[src/rtl/mips_mc_control_fsm.sv]
// ---------------------------------------------------------------------------
// mips_mc_control_fsm
//   Main control unit for the MIPS multi-cycle datapath. A Moore FSM steps
//   each instruction through fetch/decode/execute/memory/writeback and drives
//   all datapath selects and enables. Also holds the ALU decoder and the
//   PC-enable logic.
//
// Ports:
//   clk         in   rising-edge clock
//   reset       in   asynchronous active-high reset, forces FETCH
//   opcode[5:0] in   instr[31:26]
//   funct[5:0]  in   instr[5:0]
//   zero        in   ALU zero flag
//   iord        out  memory address select (0 = PC, 1 = ALUOut)
//   mem_write   out  data memory write enable
//   ir_write    out  instruction register load
//   reg_dst     out  write-register select (0 = rt, 1 = rd)
//   mem_to_reg  out  write-data select (0 = ALUOut, 1 = MDR)
//   reg_write   out  register file write enable
//   alu_src_a   out  0 = PC, 1 = A
//   alu_src_b   out  00 = B, 01 = 4, 10 = SignImm, 11 = SignImm<<2
//   alu_control out  ALU operation
//   pc_src      out  00 = ALUResult, 01 = ALUOut, 10 = jump target
//   pc_en       out  PC load enable
//   state[3:0]  out  current state encoding (debug)
// ---------------------------------------------------------------------------
module mips_mc_control_fsm (
    input  logic       clk,
    input  logic       reset,
    input  logic [5:0] opcode,
    input  logic [5:0] funct,
    input  logic       zero,
    output logic       iord,
    output logic       mem_write,
    output logic       ir_write,
    output logic       reg_dst,
    output logic       mem_to_reg,
    output logic       reg_write,
    output logic       alu_src_a,
    output logic [1:0] alu_src_b,
    output logic [2:0] alu_control,
    output logic [1:0] pc_src,
    output logic       pc_en,
    output logic [3:0] state
);

    typedef enum logic [3:0] {
        S_FETCH   = 4'd0,
        S_DECODE  = 4'd1,
        S_MEMADR  = 4'd2,
        S_MEMRD   = 4'd3,
        S_MEMWB   = 4'd4,
        S_MEMWR   = 4'd5,
        S_RTYPEEX = 4'd6,
        S_RTYPEWB = 4'd7,
        S_BEQEX   = 4'd8,
        S_ADDIEX  = 4'd9,
        S_ADDIWB  = 4'd10,
        S_JEX     = 4'd11
    } state_t;

    localparam logic [5:0] OP_LW    = 6'b100011;
    localparam logic [5:0] OP_SW    = 6'b101011;
    localparam logic [5:0] OP_RTYPE = 6'b000000;
    localparam logic [5:0] OP_BEQ   = 6'b000100;
    localparam logic [5:0] OP_ADDI  = 6'b001000;
    localparam logic [5:0] OP_J     = 6'b000010;

    state_t     r_state;
    state_t     w_next;
    logic [1:0] w_alu_op;
    logic       w_pc_write;
    logic       w_branch;

    always_ff @(posedge clk or posedge reset) begin
        if (reset) r_state <= S_FETCH;
        else       r_state <= w_next;
    end

    always_comb begin
        w_next     = S_FETCH;
        iord       = 1'b0;
        mem_write  = 1'b0;
        ir_write   = 1'b0;
        reg_dst    = 1'b0;
        mem_to_reg = 1'b0;
        reg_write  = 1'b0;
        alu_src_a  = 1'b0;
        alu_src_b  = 2'b00;
        pc_src     = 2'b00;
        w_alu_op   = 2'b00;
        w_pc_write = 1'b0;
        w_branch   = 1'b0;
        case (r_state)
            S_FETCH: begin
                w_next     = S_DECODE;
                ir_write   = 1'b1;
                w_pc_write = 1'b1;
                alu_src_b  = 2'b01;
            end
            S_DECODE: begin
                alu_src_b = 2'b11;
                case (opcode)
                    OP_LW, OP_SW: w_next = S_MEMADR;
                    OP_RTYPE:     w_next = S_RTYPEEX;
                    OP_BEQ:       w_next = S_BEQEX;
                    OP_ADDI:      w_next = S_ADDIEX;
                    OP_J:         w_next = S_JEX;
                    default:      w_next = S_FETCH;
                endcase
            end
            S_MEMADR: begin
                w_next    = (opcode == OP_SW) ? S_MEMWR : S_MEMRD;
                alu_src_a = 1'b1;
                alu_src_b = 2'b10;
            end
            S_MEMRD: begin
                w_next = S_MEMWB;
                iord   = 1'b1;
            end
            S_MEMWB: begin
                reg_write  = 1'b1;
                mem_to_reg = 1'b1;
            end
            S_MEMWR: begin
                iord      = 1'b1;
                mem_write = 1'b1;
            end
            S_RTYPEEX: begin
                w_next    = S_RTYPEWB;
                alu_src_a = 1'b1;
                w_alu_op  = 2'b10;
            end
            S_RTYPEWB: begin
                reg_write = 1'b1;
                reg_dst   = 1'b1;
            end
            S_BEQEX: begin
                alu_src_a = 1'b1;
                w_alu_op  = 2'b01;
                w_branch  = 1'b1;
                pc_src    = 2'b01;
            end
            S_ADDIEX: begin
                w_next    = S_ADDIWB;
                alu_src_a = 1'b1;
                alu_src_b = 2'b10;
            end
            S_ADDIWB: begin
                reg_write = 1'b1;
            end
            S_JEX: begin
                w_pc_write = 1'b1;
                pc_src     = 2'b10;
            end
            default: w_next = S_FETCH;
        endcase
    end

    // ALU decoder
    always_comb begin
        alu_control = 3'b010;
        case (w_alu_op)
            2'b01: alu_control = 3'b110;
            2'b10: begin
                case (funct)
                    6'b100000: alu_control = 3'b010;
                    6'b100010: alu_control = 3'b110;
                    6'b100100: alu_control = 3'b000;
                    6'b100101: alu_control = 3'b001;
                    6'b101010: alu_control = 3'b111;
                    default:   alu_control = 3'b010;
                endcase
            end
            default: alu_control = 3'b010;
        endcase
    end

    // zero feeds pc_en combinationally so a taken beq loads in BEQEX itself
    assign pc_en = w_pc_write | (w_branch & zero);
    assign state = r_state;

endmodule

[config.mk]
export PLATFORM = ihp-sg13g2
export DESIGN_NAME = mips_mc_control_fsm
export DESIGN_NICKNAME = d
export VERILOG_FILES = /design/src/rtl/mips_mc_control_fsm.sv
export SDC_FILE = /design/constraint.sdc
export NUM_CORES = 1
export LEC_CHECK = 0
export BUFFER_PORTS_ARGS = -buffer_cell sg13g2_buf_2
export CAP_MARGIN = 40
export CELL_PAD_IN_SITES_DETAIL_PLACEMENT = 0
export CELL_PAD_IN_SITES_GLOBAL_PLACEMENT = 2
export CORE_AREA = 18 18 81 84
export DETAILED_ROUTE_END_ITERATION = 10
export DIE_AREA = 0 0 99 102
export PLACE_DENSITY = 0.77
export SYNTH_ARGS = -nofsm -noshare
export SYNTH_HDL_FRONTEND = slang
export SYNTH_SLANG_ARGS = --single-unit
export TNS_END_PERCENT = 100
[constraint.sdc]
create_clock -name clk -period 0.9 [get_ports clk]
set_input_delay 0.09 -clock clk [delete_from_list [all_inputs] [get_ports clk]]
set_output_delay 0.09 -clock clk [all_outputs]
set_load 0.02 [all_outputs]
# Word level (Yosys, flattened, before mapping)
# Index checks and enable logic that the tools add are counted.
[op_classes]
bitwise = 2
eq_ne = 22
mux = 17
reduce_logical = 8
[ops]
columns = ["cell", "count"]
rows = [
  ["$eq 6x6->1 const B", 6],
  ["$pmux 4 s6", 1],
  ["$pmux 4 s5", 1],
  ["$eq 4x3->1 const B", 4],
  ["$eq 4x4->1 const B", 4],
  ["$pmux 3 s4", 1],
  ["$mux 1", 9],
  ["$eq 4x2->1 const B", 2],
  ["$pmux 2 s2", 2],
  ["$reduce_or 2->1", 4],
  ["$eq 6x2->1 const B", 1],
  ["$eq 6x3->1 const B", 1],
  ["$eq 6x4->1 const B", 1],
  ["$logic_not 6->1", 1],
  ["$pmux 2 s3", 1],
  ["$pmux 3 s2", 1],
  ["$eq 4x1->1 const B", 1],
  ["$logic_not 4->1", 1],
  ["$reduce_or 4->1", 1],
  ["$mux 3", 1],
  ["$reduce_or 3->1", 1],
  ["$eq 2x1->1 const B", 1],
  ["$eq 2x2->1 const B", 1],
  ["$and 1x1->1", 1],
  ["$or 1x1->1", 1],
]
[totals]
input_bits = 15
output_inout_bits = 19
reg_bits = 4

# Logic depth before layout (Yosys ltp)
# Gate-level depths: netlist of the first run.
[logic_depth]
word_depth = 4
mapped_depth = 5

# Least setup slack after synthesis of the first run
# No wires, ideal clock.
[synth_path]
kind = "register to output"
startpoint = "reg r_state[2] (netlist: state[2])"
endpoint = "out ir_write"
path_slack_ns = -0.123
path_buffers = 1
required_ns = 0.810
arrival_time_ns = 0.933
path_stages_with_launch = 4
path_cell_list = "dfrbpq_1 > buf_8 > nor3_1 > nor2b_1"
[synth_between]
elab_chain_cells = 2
[synth_rtl]
columns = ["item", "line", "text"]
rows = [
  ["start: declaration", "69", "state_t r_state;"],
  ["start signal: assignment", "77", "else r_state <= w_next;"],
  ["$logic_not 4->1", "94", "case (r_state)"],
  ["$mux 1", "94", ""],
  ["end: declaration", "35", "output logic ir_write,"],
]
# Every way passes these cells.

# Worst setup path after layout of the first run
[layout_path]
startpoint = "reg r_state[0] (netlist: state[0])"
endpoint = "out alu_control[0]"
[layout_between]
elab_chain_cells = 4
word_cells_on_any_way = 6
classes_between = "4 x eq/ne; 2 x mux"
[layout_rtl]
columns = ["item", "line", "text"]
rows = [
  ["$eq 4x4->1 or $eq 4x3->1 (tied branches)", "94", ""],
  ["$pmux 2 s2 (*)", "94", ""],
  ["$eq 2x2->1 or $eq 2x1->1 (tied branches)", "163", "case (w_alu_op)"],
  ["$pmux 3 s2 (*)", "163", ""],
  ["end: declaration", "41", "output logic [2:0] alu_control,"],
]
# Mark *: on every way between the ends. The rest lies on a longest branch, timed or not.

==> flow_summary.toml, run 1 <==
[clock_network]
clk_pin_slew_worst_paths_ps = 30
worstSkewPairLatency_ps = 130
cts_hold_buf = 0
htree_num_levels = 1
cts_tree = "done"
root_buffer = "buf_2"
cts_buffers = 3
clockBufferDepth = 2
cts_sinks = 4

[status]
violations = "setup timing"
status = "finished with violations"

[cells_and_area]
final_common_cell = "buf_2"
seq_area_um2 = 199.6
diodes = 0
fillers = 293
layout_common_cells = "buf_2, buf_1, nor2_1, o21ai_1, buf_8"
largest_register_ff_count = 4
fin_nets = 144
multiInputGateArea_um2 = 607.8
area_growth_pct = 64.98
drive_above_1_share_pct = 42.52

[critical_path]
rrSetupSlack_ps = 0
cp_max_fo = 5
r2r_cells = 8
end_kind = "output pin"
cp-startpoint = "state[0]$_DFF_PP0_"
reg2reg_to = "state[1]$_DFF_PP0_"
cp-start-kind = "register"
critical_path_class = "reg2out"
reg2reg_from = "state[0]$_DFF_PP0_"
critPathArrivalTime_ps = 870
critPathRequiredTime_ps = 810

[worst_hold_path]
hold_end = "state[3]$_DFF_PP0_"
hp-start = "opcode[4]"
min_path_type = "in2reg"
whs_path_depth = 4

[floorplanning]
core_area_um2 = 4010
die_h_um = 102
nWellTaps = 0
pin_count = 34
die_w_um = 99
row_count = 17
start_util_pct = 21.45
die-area_um2 = 10100

[routing]
ant_nets = 0
avgViaCountPerCell = 5.000
drt_iter0_markers = 47
remaining_drc_errors = 0
wirelength_um = 2714
drt-pass1-iter-count = 4
vias = 635
avgRoutedWirePerCell_um = 21.37

[timing]
min_period_over_period_pct = 106.7
fin_crit_ps = 960.4
rsz0062_at_grt = "true"
max_freq_ghz = 1.041
worst_pin_slew_ps = 221.0
timing.max_slew.rel_slack_pct = 91.18
finalSetupViolations = 7
tns_ps = -199.6
fin_skew_ps = 0.2771
finalHoldViolCount = 0
drv_fanout = 0
slew_viol_final = 0
final.setup.worst_slack_ps = -60.39

[global_routing]
first_global_vias = 715
grt_util_all_layers_pct = 3.786
grt_max_degree = 9
antenna_found_initial = 0
grt_pass1_wl_um = 4320
grt.overflow.total = 0

[power]
p_leak_nw = 167.3
ir_drop_mv = 7.039
power.switching_mw = 0.5884
p_per_area_nw_per_um2 = 1090
power_frac_seq_pct = 23.5
clkPwrFrac_pct = 6.6
switching_share_pct = 38.07
internal-power_mw = 0.9573
comb_power_share_pct = 69.9

[placed_design]
place.gp.congestion = 0.5275
io_buffers = 33
hpwlAfterDp_um = 2160
place_ws_ps = 48.55

[synth]
synthXorXnorAreaFrac_pct = 5.064
muxShareOfSynthArea_pct = 0
synthSimpleGateAreaFrac_pct = 46.42
syn_area_um2 = 860.0
synth_ff_type = "dfrbpq_1"
syn-instance-count = 73
synth_area_per_cell_um2 = 11.78
synth_compound_area_share_pct = 14.76
synth_seq_cells = 4
ys_types = 21
yosysWarnings = 1
synth_comb_area_leader = "simple AND/OR/NAND/NOR gates"
syn_nets = 88
ys_seq_area_share_pct = 22.79

[job]
cap_violations = 0
## synthesized netlist by cell type (3+ instances only)
cell type	number	share of area, %
a21oi_1	3	3.2
dfrbpq_1	4	23
inv_1	6	3.8
nand2_1	4	3.4
nand2b_1	4	4.2
nand3_1	5	5.3
nor2_1	10	8.4
nor2b_1	5	5.3
nor3_1	5	5.3
o21ai_1	7	7.4
or2_1	3	3.2
xor2_1	3	5.1
## worst max path at each step
stage | cells after the start | slack, ps | end
after floorplan | 5 | 30 | alu_control[2]
after global placement | 6 | 60 | alu_src_b[1]
after detailed placement | 5 | 50 | alu_control[2]
after CTS | 5 | -70 | alu_control[2]
after global routing | 5 | -140 | alu_control[2]
final | 5 | -60 | alu_control[0]
## area by class of cell
type / count / area share (%)
inverters: 6 / 2.558
clock buffers: 3 / 1.918
flip-flops and latches: 4 / 14.07
multi-input cells: 60 / 42.84
repair buffers: 54 / 38.62
## metal layers
metal,global-route usage (%),wire (µm),vias to the layer above
Metal1,-,-,359
Metal2,9.403,1482,276
Metal3,6.057,1232,0
Metal4,0,0,0
Metal5,0,0,-
## power by group through the flow
stage	logic [mW]	clock network, mW	registers [mW]
after detailed placement	0.799	0	0.353
after floorplan	0.509	0	0.377
after global placement	0.792	0	0.352
final	1.08	0.102	0.364
after CTS	0.957	0.104	0.360
after global routing	1.19	0.119	0.372
## worst max-delay path: stages, from the launching register on
cell      delay [ps]
dfrbpq_2         200
nand2b_2         110
or4_1            210
buf_1             90
nor2_2            40
buf_2            100
## metrics by stage
stage / hold slack (ps) / total power [mW] / instance area [µm²] / cells / util, %
finish: 201.9 / 1.546 / 1419 / 127 / 35.38
global route: 204.3 / 1.677 / 1419 / 127 / 35.38
CTS: 197.2 / 1.421 / 1330 / 123 / 33.17
detailed placement: 332.8 / 1.152 / 1178 / 112 / 29.37
global placement: 337.4 / 1.144 / 1178 / 112 / 29.37
floorplan: 233.3 / 0.8860 / 870.9 / 73 / -
## timing repair
item,4_1_cts,5_1_grt
cloned,0,0
pin swaps,4,3
setup buffers,8,4
endpoints found under the setup margin,9,14
gates resized for setup,12,9
## cells by family (layout without fill, tap and decap cells)
kind of cell / count (synthesis) / count (layout)
AO/OA/AOI/OAI: 13 / 13
XOR/XNOR: 3 / 3
buffers and inverters: 9 / 63
flip-flops: 4 / 4
AND/OR/NAND/NOR: 44 / 44
Note: power is estimated with default switching activity, not from simulation.
==> run 2: changes to the inputs <==
Settings changed: CELL_PAD_IN_SITES_DETAIL_PLACEMENT 0 to unset, CELL_PAD_IN_SITES_GLOBAL_PLACEMENT 2 to unset, CORE_AREA 18 18 81 84 to 25 25 88 91, DIE_AREA 0 0 99 102 to 0 0 113 116, PLACE_DENSITY 0.77 to 0.46.
==> run 2 against run 1 <==
  * The run still ends with setup timing unresolved
  * Die area grew 30%
  * Sequential share of layout area grew 0.57 points
  * Via count grew 1.4%
  * Clock skew grew 0.51 ps
  * Final cell count shrank 3.9%
  * Cell area shrank 2.2%
  * Setup slack lost 44 ps
  * Largest cell class unchanged
==> flow_summary.toml, run 2 (same netlist as run 1, synthesis figures left out) <==
[global_routing]
grt.overflow.total = 0
grt_max_degree = 9
grt_util_all_layers_pct = 2.998
use_metal3_pct = 4.647
grt_pass1_wl_um = 4312
metal2_usage_pct = 7.630
grt_use_metal4_pct = 0
first_global_vias = 670
grt.busiest_layer = "Metal2"
antenna_found_initial = 0

[critical_path]
rrSetupSlack_ps = 60
r2r_cells = 6
critPathArrivalTime_ps = 910
cp_max_fo = 4
cp-start-kind = "register"
cpMaxStageDelayCell = "or4_1"
end_kind = "output pin"
reg2reg_from = "state[1]$_DFF_PP0_"
path_cells = "nand2b_2 > or4_1 > buf_2 > nand2b_1 > buf_2"
cp-startpoint = "state[0]$_DFF_PP0_"
reg2reg_to = "state[0]$_DFF_PP0_"
critPathRequiredTime_ps = 810
crit_path_frequent_cell = "buf_2"
critical_path_class = "reg2out"
max_stage_delay_ps = 200
crit_end = "alu_control[1]"

[floorplanning]
start_util_pct = 21.45
row_count = 17
die-area_um2 = 13110
die_h_um = 116
die_w_um = 113
pin_count = 34
core_area_um2 = 4010
nWellTaps = 0

[clock_network]
cts_buffers = 3
clockBufferDepth = 2
htree_num_levels = 1
worstSkewPairLatency_ps = 130
clk_pin_slew_worst_paths_ps = 30
root_buffer = "buf_2"
cts_tree = "done"
cts_sinks = 4

[placed_design]
place.gp.congestion = 0.5523
hpwlAfterDp_um = 2485
io_buffers = 33
dpl_cell_area_um2 = 1174

[power]
ir_drop_mv = 6.842
p_per_area_nw_per_um2 = 1077
p_leak_nw = 168.3

[cells_and_area]
area_growth_pct = 61.39
final_common_cell = "buf_2"
layout_common_cells = "buf_2, buf_1, o21ai_1, nor2_1"
drive_above_1_share_pct = 48.36
final_area_um2 = 1388
fillers = 289
fin_nets = 139
largest_register_ff_count = 4
diodes = 0

[routing]
remaining_drc_errors = 0
drt-pass1-iter-count = 2
vias = 644
ant_nets = 0
wirelength_um = 2932
drt_iter0_markers = 14
avgRoutedWirePerCell_um = 24.03
avgViaCountPerCell = 5.279

[timing]
drv_fanout = 0
fin_crit_ps = 1004
fin_skew_ps = 0.7846
tns_ps = -300.6
min_period_over_period_pct = 111.6
slew_viol_final = 0
finalSetupViolations = 7
rsz0062_at_grt = "true"
max_freq_ghz = 0.9961
worst_pin_slew_ps = 195.0
finalHoldViolCount = 0
final.setup.worst_slack_ps = -104.0
timing.max_slew.rel_slack_pct = 92.22

[status]
status = "finished with violations"
violations = "setup timing"

[worst_hold_path]
min_path_type = "in2reg"

[job]
cap_violations = 0
run 2: worst min path at each step:
stage                          from                  to  slack, ps  cells past startpoint
after floorplan           opcode[5]  state[0]$_DFF_PP0_        230                      3
after global placement    opcode[4]  state[3]$_DFF_PP0_        340                      4
after detailed placement  opcode[4]  state[3]$_DFF_PP0_        350                      4
after CTS                 opcode[4]  state[3]$_DFF_PP0_        210                      4
after global routing      opcode[4]  state[3]$_DFF_PP0_        220                      4
final                     opcode[4]  state[3]$_DFF_PP0_        210                      4
run 2: timing repair:
item,CTS,global route
endpoints found under the setup margin,10,16
pin swaps,4,4
gates resized for setup,3,22
setup buffers,3,5
hold buffers,0,0
run 2: metrics by stage:
step / power (mW) / worst slack (ps) / instances / hold slack, ps / utilization, %
after floorplan: 0.8860 / 31.05 / 73 / 233.3 / -
after global placement: 1.163 / 67.07 / 112 / 342.8 / 29.28
after CTS: 1.297 / -105.3 / 117 / 211.9 / 30.81
final: 1.495 / -104.0 / 122 / 209.5 / 34.62
after global routing: 1.606 / -136.8 / 122 / 221.6 / 34.62
after detailed placement: 1.162 / 40.04 / 112 / 349.6 / 29.28
run 2: cell type report:
class,instances,area [µm²],area share (%)
multi-input combinational,60,615.1,44.31
inverter,6,34.47,2.484
sequential,4,203.2,14.64
timing repair buffer,49,508.0,36.60
clock buffer,3,27.22,1.961
run 2: power by group:
| group | switching (mW) | internal [mW] |
|---|---|---|
| combinational | 0.509 | 0.524 |
| sequential | 0.0328 | 0.326 |
| clock | 0.0379 | 0.0648 |
| total | 0.580 | 0.914 |
run 2: critical path, delay by kind of cell, from the launching register on:
| kind | cells | cell delay [ps] |
|---|---|---|
| simple gates | 3 | 400 |
| flops | 1 | 190 |
| buf+inv | 2 | 200 |
run 2: metal layers:
layer / share of wire (%) / wire length (µm)
Metal5: 0 / 0
Metal4: 0 / 0
Metal3: 47 / 1384
Metal2: 53 / 1547
==> run 3: changes to the inputs <==
Settings changed: ABC_AREA set to 1, PLACE_DENSITY 0.46 to 0.45.
==> run 3 against run 2 <==
  * First-iteration DRC count up 71%
  * Maximum frequency up 7.3%
  * Largest power group unchanged
  * Largest cell class unchanged
  * Critical endpoint is now alu_control[0]
  * Non-clock buffer count up 11
  * The run still ends with setup timing unresolved
==> flow_summary.toml, run 3 <==
[status]
status = "finished with violations"
violations = "setup timing"

[placed_design]
hpwlAfterDp_um = 2396
io_buffers = 33
dpl_cell_area_um2 = 1190
place.gp.congestion = 0.5546
place_ws_ps = 27.43

[global_routing]
antenna_found_initial = 0
grt_max_degree = 6
grt_pass1_wl_um = 4384
grt.overflow.total = 0
first_global_vias = 713
grt_util_all_layers_pct = 3.014

[floorplanning]
pin_count = 34
die-area_um2 = 13110
die_w_um = 113
die_h_um = 116
start_util_pct = 20.50
row_count = 17
core_area_um2 = 4010
nWellTaps = 0

[job]
cap_violations = 0

[clock_network]
cts_tree = "done"
clk_pin_slew_worst_paths_ps = 30
cts_buffers = 3
cts_hold_buf = 0
clockBufferDepth = 2
cts_sinks = 4
htree_num_levels = 1
root_buffer = "buf_2"
worstSkewPairLatency_ps = 130

[routing]
ant_nets = 0
avgRoutedWirePerCell_um = 20.23
vias = 703
remaining_drc_errors = 0
drt-pass1-iter-count = 4
drt_iter0_markers = 24
wirelength_um = 2933
avgViaCountPerCell = 4.848

[timing]
max_freq_ghz = 1.069
final.setup.worst_slack_ps = -35.39
finalHoldViolCount = 0
worst_pin_slew_ps = 163.3
slew_viol_final = 0
rsz0062_at_grt = "true"
fin_crit_ps = 935.4
drv_fanout = 0
min_period_over_period_pct = 103.9
timing.max_slew.rel_slack_pct = 93.49
finalSetupViolations = 4
fin_skew_ps = 0.02459

[synth]
syn_area_um2 = 821.9
ys_seq_area_share_pct = 23.84
yosys.cell_count.top_type = "nand2_1"
ys_top_cells_by_count = "nand2_1, nor2_1, inv_1"
yosysWarnings = 1
synth_area_per_cell_um2 = 10.02
muxShareOfSynthArea_pct = 0
synth_seq_cells = 4
synthXorXnorAreaFrac_pct = 0
syn-instance-count = 82
syn_nets = 97
synthSimpleGateAreaFrac_pct = 60.49
synth_comb_area_leader = "simple AND/OR/NAND/NOR gates"
ys_types = 16
yosys.area.top_type = "dfrbpq_1"
synth_ff_type = "dfrbpq_1"
synth.area.top_cells = "dfrbpq_1, nand2_1, nor2_1, nor3_1, inv_1"
synth_compound_area_share_pct = 5.519
synth_top_area_share_pct = 23.84

[cells_and_area]
drive_above_1_share_pct = 47.59
fin_nets = 162
final_area_um2 = 1461
final_common_cell = "buf_2"
layout_common_cells = "buf_2, buf_1, nand2_1, inv_1, nor2_1"
largest_register_ff_count = 4
area_growth_pct = 77.70
diodes = 0

[power]
p_leak_nw = 166.2
p_per_area_nw_per_um2 = 892.9
ir_drop_mv = 3.943

[critical_path]
reg2reg_from = "state[0]$_DFF_PP0_"
path_buf_inv = 2
r2r_cells = 8
cp_max_fo = 3
cp-start-kind = "register"
crit_path_frequent_cell = "nand2_2"
cp_top_family = "simple AND/OR/NAND/NOR gates"
end_kind = "output pin"
path_cells = "inv_4 > nand2_2 > nor2_2 > nand3_1 > nand2b_1 > nand2_2 > buf_8"
critical_path_class = "reg2out"
cpMaxStageDelayCell = "dfrbpq_2"
critPathArrivalTime_ps = 850
reg2reg_to = "state[2]$_DFF_PP0_"
critPathRequiredTime_ps = 810
rrSetupSlack_ps = 60
max_stage_delay_ps = 190

[worst_hold_path]
min_path_type = "in2async"
-- run 3: kinds of logic (layout without fill, tap and decap cells) --
family	count (synthesis)	in the layout
buffers and inverters	14	77
AOI/OAI and AO/OA	5	5
DFF	4	4
and+or+nand+nor	59	59
-- run 3: report_power, final --
| part | internal (mW) | switching, mW | total (mW) |
|---|---|---|---|
| clock | 0.0648 | 0.0389 | 0.104 |
| sequential | 0.323 | 0.0411 | 0.365 |
| combinational | 0.331 | 0.504 | 0.836 |
| total | 0.720 | 0.584 | 1.30 |
-- run 3: area by class of cell --
class / instances / area (µm²)
multi-input combinational: 64 / 611.5
inverter: 14 / 96.16
sequential: 4 / 203.2
fill: 285 / 2549
timing repair buffer: 60 / 522.5
clock buffer: 3 / 27.22
-- run 3: repair_timing --
action,in CTS,in global routing
gates resized for setup,6,14
endpoints found under the setup margin,8,15
setup buffers,16,6
pin swaps,5,7
-- run 3: metrics by stage --
step	std cells	util, %	hold slack, ps	total power [mW]	setup TNS, ps
after floorplan	82	-	257.4	0.7490	0
after global placement	120	29.68	363.4	1.043	0
after detailed placement	120	29.68	364.8	1.043	0
after CTS	139	34.16	226.3	1.235	-89.62
after global routing	145	36.43	226.6	1.407	-683.4
final	145	36.43	224.2	1.304	-84.72
-- run 3: per-layer routing --
metal / GRT usage [%] / wire [µm] / vias up
Metal2: 7.595 / 1551 / 304
Metal1: - / - / 386
Metal4: 0 / 31 / 0
Metal3: 4.731 / 1350 / 13
Metal5: 0 / 0 / -
-- run 3: worst max path at each step --
stage / start / endpoint / slack, ps / cells past startpoint
2_1_floorplan: state[3]$_DFF_PP0_ / alu_control[0] / 0.8 / 6
3_3_place_gp: state[0]$_DFF_PP0_ / alu_control[0] / 30 / 7
3_5_place_dp: state[0]$_DFF_PP0_ / alu_control[0] / 30 / 7
4_1_cts: state[0]$_DFF_PP0_ / alu_control[0] / -30 / 7
5_1_grt: state[2]$_DFF_PP0_ / alu_control[0] / -110 / 6
6_report: state[3]$_DFF_PP0_ / alu_control[0] / -40 / 7
